### src/rtl/tile_io_pkg.sv
`default_nettype none
// ============================================================================
//  Module      : tile_io_pkg
//  Description : Shared widths, fill byte and FSM state codes for the tile
//                I/O responder.
//  Revision    : 1.0
// ============================================================================
package tile_io_pkg;

    localparam int DATA_W = 8;
    localparam int ADDR_W = 4;

    localparam logic [DATA_W-1:0] FILL_BYTE = 8'hFF;

    typedef enum logic [1:0] {
        IDLE   = 2'd0,
        ACCESS = 2'd1,
        DONE   = 2'd2
    } tile_io_state_e;

    // Plain-vector state codes used by the FSM register.
    localparam logic [1:0] c_st_idle   = 2'd0;
    localparam logic [1:0] c_st_access = 2'd1;
    localparam logic [1:0] c_st_done   = 2'd2;

endpackage : tile_io_pkg
`default_nettype wire

### src/rtl/tile_io_sync.sv
`default_nettype none
// ============================================================================
//  Module      : tile_io_sync
//  Description : Multi-flop synchronizer for asynchronous bus strobes; resets
//                to the inactive level given by RESET_VAL.
//  Revision    : 1.0
// ============================================================================
module tile_io_sync #(
    parameter int   STAGES    = 2,
    parameter logic RESET_VAL = 1'b1
) (
    input  logic clk,
    input  logic rst_n,
    input  logic d,
    output logic q
);

    logic [STAGES-1:0] r_chain;

    always_ff @(posedge clk) begin
        if (!rst_n) begin
            r_chain <= {STAGES{RESET_VAL}};
        end else begin
            r_chain <= {r_chain[STAGES-2:0], d};
        end
    end

    assign q = r_chain[STAGES-1];

endmodule : tile_io_sync
`default_nettype wire

### src/rtl/tile_io_responder.sv
`default_nettype none
// ============================================================================
//  Module      : tile_io_responder
//  Description : Dock-bus slave that turns a synchronized I/O strobe into a
//                local register request, holding the CPU with wait_n until the
//                register side acknowledges. Define TILE_IO_TIMEOUT_EN to add
//                a forced-completion timeout.
//  Revision    : 1.0
// ============================================================================
module tile_io_responder
    import tile_io_pkg::*;
#(
    parameter int SYNC_STAGES = 2,
    parameter int TIMEOUT     = 15
) (
    input  logic              clk,
    input  logic              rst_n,
    input  logic              iorq_n,
    input  logic              cs_n,
    input  logic              io_r_w_,
    input  logic [ADDR_W-1:0] addr,
    input  logic [DATA_W-1:0] d_in,
    output logic [DATA_W-1:0] d_out,
    output logic              d_oe_n,
    output logic              wait_n,
    output logic              reg_req,
    output logic              reg_we,
    output logic [ADDR_W-1:0] reg_addr,
    output logic [DATA_W-1:0] reg_wdata,
    input  logic [DATA_W-1:0] reg_rdata,
    input  logic              reg_ack,
    output logic              timeout_p
);

    logic              w_iorq_s;
    logic              w_cs_s;
    logic              w_sel;
    logic              w_sel_rise;
    logic              w_expired;
    logic              r_sel_d;
    logic [1:0]        r_state;
    logic              r_reg_req;
    logic              r_reg_we;
    logic [ADDR_W-1:0] r_reg_addr;
    logic [DATA_W-1:0] r_reg_wdata;
    logic [DATA_W-1:0] r_d_out;
    logic              r_d_oe_n;
    logic              r_wait_n;

    tile_io_sync #(.STAGES(SYNC_STAGES), .RESET_VAL(1'b1)) u_sync_iorq (
        .clk   (clk),
        .rst_n (rst_n),
        .d     (iorq_n),
        .q     (w_iorq_s)
    );

    tile_io_sync #(.STAGES(SYNC_STAGES), .RESET_VAL(1'b1)) u_sync_cs (
        .clk   (clk),
        .rst_n (rst_n),
        .d     (cs_n),
        .q     (w_cs_s)
    );

    assign w_sel      = ~w_iorq_s & ~w_cs_s;
    // Edge-qualified so a strobe still held after DONE cannot start a new cycle.
    assign w_sel_rise = w_sel & ~r_sel_d;

`ifdef TILE_IO_TIMEOUT_EN
    localparam logic [7:0] c_timeout_last = 8'(TIMEOUT - 1);

    logic [7:0] r_cnt;
    logic       r_timeout_p;

    assign w_expired = (r_cnt == c_timeout_last);
    assign timeout_p = r_timeout_p;

    // Counter only advances on live, unacknowledged ACCESS cycles.
    always_ff @(posedge clk) begin
        if (!rst_n) begin
            r_cnt       <= 8'd0;
            r_timeout_p <= 1'b0;
        end else begin
            r_timeout_p <= 1'b0;
            if (r_state != c_st_access) begin
                r_cnt <= 8'd0;
            end else if (w_sel && !reg_ack) begin
                if (w_expired) begin
                    r_timeout_p <= 1'b1;
                end else begin
                    r_cnt <= r_cnt + 8'd1;
                end
            end
        end
    end
`else
    logic [7:0] w_unused_timeout;

    assign w_unused_timeout = 8'(TIMEOUT);
    assign w_expired        = 1'b0;
    assign timeout_p        = 1'b0;
`endif

    always_ff @(posedge clk) begin
        if (!rst_n) begin
            r_sel_d     <= 1'b0;
            r_state     <= c_st_idle;
            r_reg_req   <= 1'b0;
            r_reg_we    <= 1'b0;
            r_reg_addr  <= '0;
            r_reg_wdata <= '0;
            r_d_out     <= FILL_BYTE;
            r_d_oe_n    <= 1'b1;
            r_wait_n    <= 1'b1;
        end else begin
            r_sel_d <= w_sel;
            case (r_state)
                c_st_idle: begin
                    if (w_sel_rise) begin
                        r_reg_addr  <= addr;
                        r_reg_we    <= ~io_r_w_;
                        r_reg_wdata <= d_in;
                        r_reg_req   <= 1'b1;
                        r_wait_n    <= 1'b0;
                        r_state     <= c_st_access;
                    end
                end
                c_st_access: begin
                    // Abort outranks ack so data is never driven to a departed CPU.
                    if (!w_sel) begin
                        r_reg_req <= 1'b0;
                        r_wait_n  <= 1'b1;
                        r_state   <= c_st_idle;
                    end else if (reg_ack) begin
                        if (!r_reg_we) begin
                            r_d_out <= reg_rdata;
                        end
                        r_d_oe_n  <= r_reg_we;
                        r_reg_req <= 1'b0;
                        r_wait_n  <= 1'b1;
                        r_state   <= c_st_done;
                    end else if (w_expired) begin
                        r_d_out   <= FILL_BYTE;
                        r_d_oe_n  <= r_reg_we;
                        r_reg_req <= 1'b0;
                        r_wait_n  <= 1'b1;
                        r_state   <= c_st_done;
                    end
                end
                c_st_done: begin
                    if (!w_sel) begin
                        r_d_oe_n <= 1'b1;
                        r_state  <= c_st_idle;
                    end
                end
                default: begin
                    r_reg_req <= 1'b0;
                    r_d_oe_n  <= 1'b1;
                    r_wait_n  <= 1'b1;
                    r_state   <= c_st_idle;
                end
            endcase
        end
    end

    assign d_out     = r_d_out;
    assign d_oe_n    = r_d_oe_n;
    assign wait_n    = r_wait_n;
    assign reg_req   = r_reg_req;
    assign reg_we    = r_reg_we;
    assign reg_addr  = r_reg_addr;
    assign reg_wdata = r_reg_wdata;

endmodule : tile_io_responder
`default_nettype wire

### config.mk
export PLATFORM = ihp-sg13g2
export DESIGN_NAME = tile_io_responder
export DESIGN_NICKNAME = d
export VERILOG_FILES = /design/src/rtl/tile_io_pkg.sv /design/src/rtl/tile_io_sync.sv /design/src/rtl/tile_io_responder.sv
export SDC_FILE = /design/constraint.sdc
export NUM_CORES = 1
export LEC_CHECK = 0
export ABC_AREA = 1
export BUFFER_PORTS_ARGS = -buffer_cell sg13g2_buf_2
export CELL_PAD_IN_SITES_DETAIL_PLACEMENT = 1
export CELL_PAD_IN_SITES_GLOBAL_PLACEMENT = 1
export CORE_MARGIN = 22
export CORE_UTILIZATION = 42
export CTS_CLUSTER_SIZE = 4
export DETAILED_ROUTE_END_ITERATION = 10
export GPL_TIMING_DRIVEN = 1
export PLACE_DENSITY_LB_ADDON = 0.3
export SLEW_MARGIN = 20
export SYNTH_ARGS = -nofsm -noshare
export SYNTH_HDL_FRONTEND = slang
export SYNTH_SLANG_ARGS = --single-unit
### constraint.sdc
create_clock -name clk -period 2.4 [get_ports clk]
set_input_delay 0.24 -clock clk [delete_from_list [all_inputs] [get_ports clk]]
set_output_delay 0.24 -clock clk [all_outputs]
set_load 0.05 [all_outputs]
# Word-level counts from Yosys, hierarchy flattened
# Index checks and enable logic that the tools add are counted.
# word_totals
in_bits	26
ff_bits	31
# classes
bitwise	9
mux	19
n_eq_ne	7
n_reduce_logical	6
# op_table
operator	n
2-to-1 mux 8 bit	2
2-to-1 mux 1 bit	9
case mux 1 bit (3 select lines)	3
2-to-1 mux 2 bit	4
!= test 2 bit (second input constant)	4
AND reduction 4 bit	2
inverter 1 bit	7
case mux 2 bit (3 select lines)	1
AND reduction 3 bit	2
!= test 3 bit (second input constant)	1
AND 1 bit	2
== test 2 x 1 -> 1 bit (second input constant)	1
== test 2 bit (second input constant)	1
zero test 2 bit	1
AND reduction 2 bit	1

# Depth between registers and ports, before layout
# depth
word_depth	5
mapped_depth	9
mapped_depth_nobuf	8

# By module
# From an unflattened synthesis, not the netlist that was laid out.
# hier_totals
hier_cells	150
hier_area_um2	2538.3
# modules_own_cells
mod	area_each_um2	seq_area_each_um2	cells_each	instances
tile_io_responder	2255.3	1322.7	136	1
tile_io_sync	141.5	98.0	7	2

# Worst setup path before layout
# No wires, ideal clock.
# synth_timing
path_kind	reg-to-reg
start	reg r_reg_we (netlist: reg_we)
end	reg r_d_out[4] (netlist: d_out[4])
path_slack_ns	1.558
stages_incl_launch_ff	9
required_time_ns	2.278
t_arrival_ns	0.719
cell_sequence	dfrbpq_1 > inv_1 > nand2_1 > inv_1 > nand2b_2 > inv_4 > buf_8 > a21oi_2 > o21ai_1
# synth_via
elab_chain_len	2
# synth_lines
element	line_no	rtl
start: declaration	tile_io_responder.sv:43	logic r_reg_we;
start signal: assignment	tile_io_responder.sv:120	r_reg_we <= ~io_r_w_;
inverter 1 bit (no source line)	--	
AND reduction 4 bit (no source line)	--	
end signal: assignment	tile_io_responder.sv:135	r_d_out <= reg_rdata;
end: declaration	tile_io_responder.sv:46	logic [DATA_W-1:0] r_d_out;
# No other way between the ends.
# A chain may end at the register's enable or synchronous reset.

# Final worst setup path
# layout_timing
start	reg r_state[1]
end	reg r_reg_wdata[5] (netlist: reg_wdata[5])
# layout_via
elab_chain_len	2
# layout_lines
element	line_no	rtl
start: declaration	tile_io_responder.sv:41	logic [1:0] r_state;
start signal: assignment	tile_io_responder.sv:106	r_state <= c_st_idle;
start signal: assignment	tile_io_responder.sv:124	r_state <= c_st_access;
start signal: assignment	tile_io_responder.sv:132	r_state <= c_st_idle;
zero test 2 bit	tile_io_responder.sv:116	case (r_state)
AND reduction 2 bit (no source line)	--	
end signal: assignment	tile_io_responder.sv:121	r_reg_wdata <= d_in;
end: declaration	tile_io_responder.sv:45	logic [DATA_W-1:0] r_reg_wdata;
# No other way between the ends.

==> flow_summary.toml <==
[outcome]
status = "finished clean"

[critical_path]
r2r_setup_slack_ns = 1.07
ff2ff_path_depth = 6
worstSetupPathType = "flop to flop"
cp_max_fo = 8
cp-start-kind = "flop"
crit_arrival_ns = 1.42
timing.rr.start = "r_state[1]"
timing.rr.end = "reg_wdata[5]"
worst_ep_required_time_ns = 2.50
end_kind = "flop"

[placed_design]
gp_congestion = 0.535
placed_area_um2 = 3150
dp_hpwl_um = 4510
io_buffer_count = 49
post-place-ws_ns = 1.10

[drt]
drt_iter0_markers = 36
vias = 1105
dr.pass1.iters = 4
via_per_inst = 4.70
wl_metal2_um = 3170
wl_metal4_um = 67
postRouteAntennaNets = 0
wl_um = 5440
wl_per_cell_um = 23.1
drc = 0
metal3_length_um = 2200

[power_and_ir_drop]
power_density_nw_per_um2 = 299
total_power_uw = 982
vdd_drop_max_mv = 1.70
leakage_nw = 154

[grt]
grt.total_usage_pct = 5.48
first_global_vias = 1228
grt_start_max_net_pins = 9
antenna_found_initial = 0
gr-total-overflow = 0
grt_pass1_wl_um = 8270

[clocking]
ctsHoldBuffers = 0
clk_path_buf_depth = 2
clock_sinks = 31
root_buffer = "buf_4"
cts_buffers = 9
cts_tree = "done"
clk_pin_slew_ns = 0.04
clk_latency_ns = 0.22
postCtsSetupRepairBufs = 0
htree_num_levels = 3
ctsResizeCount = 0

[yosys]
yosys_warnings = 1
synthCells = 145
ys_types = 21
synth_area_um2 = 2560
syn_avg_cell_area_um2 = 17.7
ys_seq_area_share_pct = 59.3
ys_seq_elements = 31

[sta]
tns_ns = 0
holdWs_ns = 0.178
setup_viol = 0
drv_fanout = 0
rsz0062_at_grt = "no"
slew_headroom_pct = 91.6
finClkSkew_ns = 0.00522
finalMaxSlewViolations = 0
final_hold_viol_count = 0
final.setup.worst_slack_ns = 1.07
finalCritPeriodShare_pct = 55.4
max_freq_ghz = 0.752
worstMarginPinSlew_ns = 0.212
period_minus_slack_ns = 1.33

[final_layout]
drive_gt1_share_pct = 32.3
fin_nets = 262
n_antenna_cell = 0
syn2layout_area_growth_pct = 28.4
design_area_um2 = 3290

[min_path]
min_to = "u_sync_iorq.r_chain[0]"
hp-start = "iorq_n"
hp-class = "input port to flop"
whs_path_depth = 2

[flow_run]
cap_violations = 0

[floorplanning]
die_h_um = 122
core_um2 = 5880
initial_core_util_pct = 43.5
dieArea_um2 = 14900
rows = 20
io_pins = 51
tap_cells = 0
die_x_um = 122
-- state kept, by name, indices dropped and copies added, names as in the netlist --
signal and count:
u_sync_iorq.r_chain 2, reg_we 1, wait_n 1, d_oe_n 1
reg_addr 4, reg_req 1, u_sync_cs.r_chain 2, r_sel_d 1
reg_wdata 8, d_out 8, r_state 2
-- where the power goes --
part	internal, mW	switching (mW)
Clock	0.138	0.118
Combinational	0.0178	0.0303
Sequential	0.676	0.00161
-- area by class of cell --
class,instances,area [um2]
flip-flops and latches,31,1520
repair buffers,58,510
inverters,31,176
fillers,422,2590
clock buffers,9,131
tie cells,32,232
clock inverters,1,5.44
multi-input cells,73,715
-- layout by cell type, fill, tap and decap left out --
cell type  Yosys  routed
buf_4          3       9
nor2_1         4       4
nor2_2         2       2
nand2b_2       1       1
nand2_2        1       1
inv_1         29      30
a21oi_1       12      12
nand2b_1       6       6
buf_1          2       9
buf_2          1      49
nand2_1        9       9
inv_4          1       1
nand3_1        3       3
inv_2          1       1
dfrbpq_1      31      31
a21oi_2       12      12
tielo          1       1
tiehi          1      31
o21ai_1       23      23
-- routing by layer --
metal	global-route usage, %	share of wire (%)	up-vias
Metal5	0	0	-
Metal1	-	-	628
Metal4	0.0329	1.2	0
Metal2	14.7	58	463
Metal3	8.07	41	14
-- per-stage QoR --
| stage | util (%) | instances |
|---|---|---|
| after floorplan | - | 175 |
| after global placement | 53.6 | 225 |
| after detailed placement | 53.6 | 225 |
| after CTS | 55.9 | 235 |
| after global routing | 55.9 | 235 |
| final | 55.9 | 235 |
-- cells in the mapped netlist, drive strengths merged --
| cell | number | area share, % |
|---|---|---|
| nand3 | 3 | 1.1 |
| tiehi | 1 | 0.28 |
| buf | 8 | 5.3 |
| o21ai | 23 | 8.2 |
| inv | 31 | 6.9 |
| nand2b | 7 | 2.7 |
| tielo | 1 | 0.28 |
| nor2 | 6 | 2.0 |
| a21oi | 24 | 11 |
| nand2 | 10 | 3.0 |
| dfrbpq | 31 | 59 |
-- critical path, stage by stage, from the launching register on --
cell      delay (ns)
dfrbpq_1        0.21
nor2_1          0.12
nand3_1         0.23
buf_1           0.22
buf_1           0.20
o21ai_1         0.17
a21oi_2         0.05
-- how the worst max path moves through the flow --
stage                     depth (start not counted)      endpoint       start  slack (ns)
after floorplan                                   8      d_out[4]      reg_we        1.56
after global placement                            6  reg_wdata[6]  r_state[0]        1.23
after detailed placement                          6  reg_wdata[5]  r_state[1]        1.10
after CTS                                         6  reg_wdata[5]  r_state[0]        1.08
after global routing                              6  reg_wdata[5]  r_state[0]        0.99
final                                             6  reg_wdata[5]  r_state[1]        1.07
-- cells by family after synthesis --
kind of cell           synth area share [%]
AOI/OAI and AO/OA                      19.2
buffers and inverters                  12.2
DFF                                    59.3
other                                 0.567
and+or+nand+nor                        8.72
No activity file was read; power rests on OpenSTA's default activity.
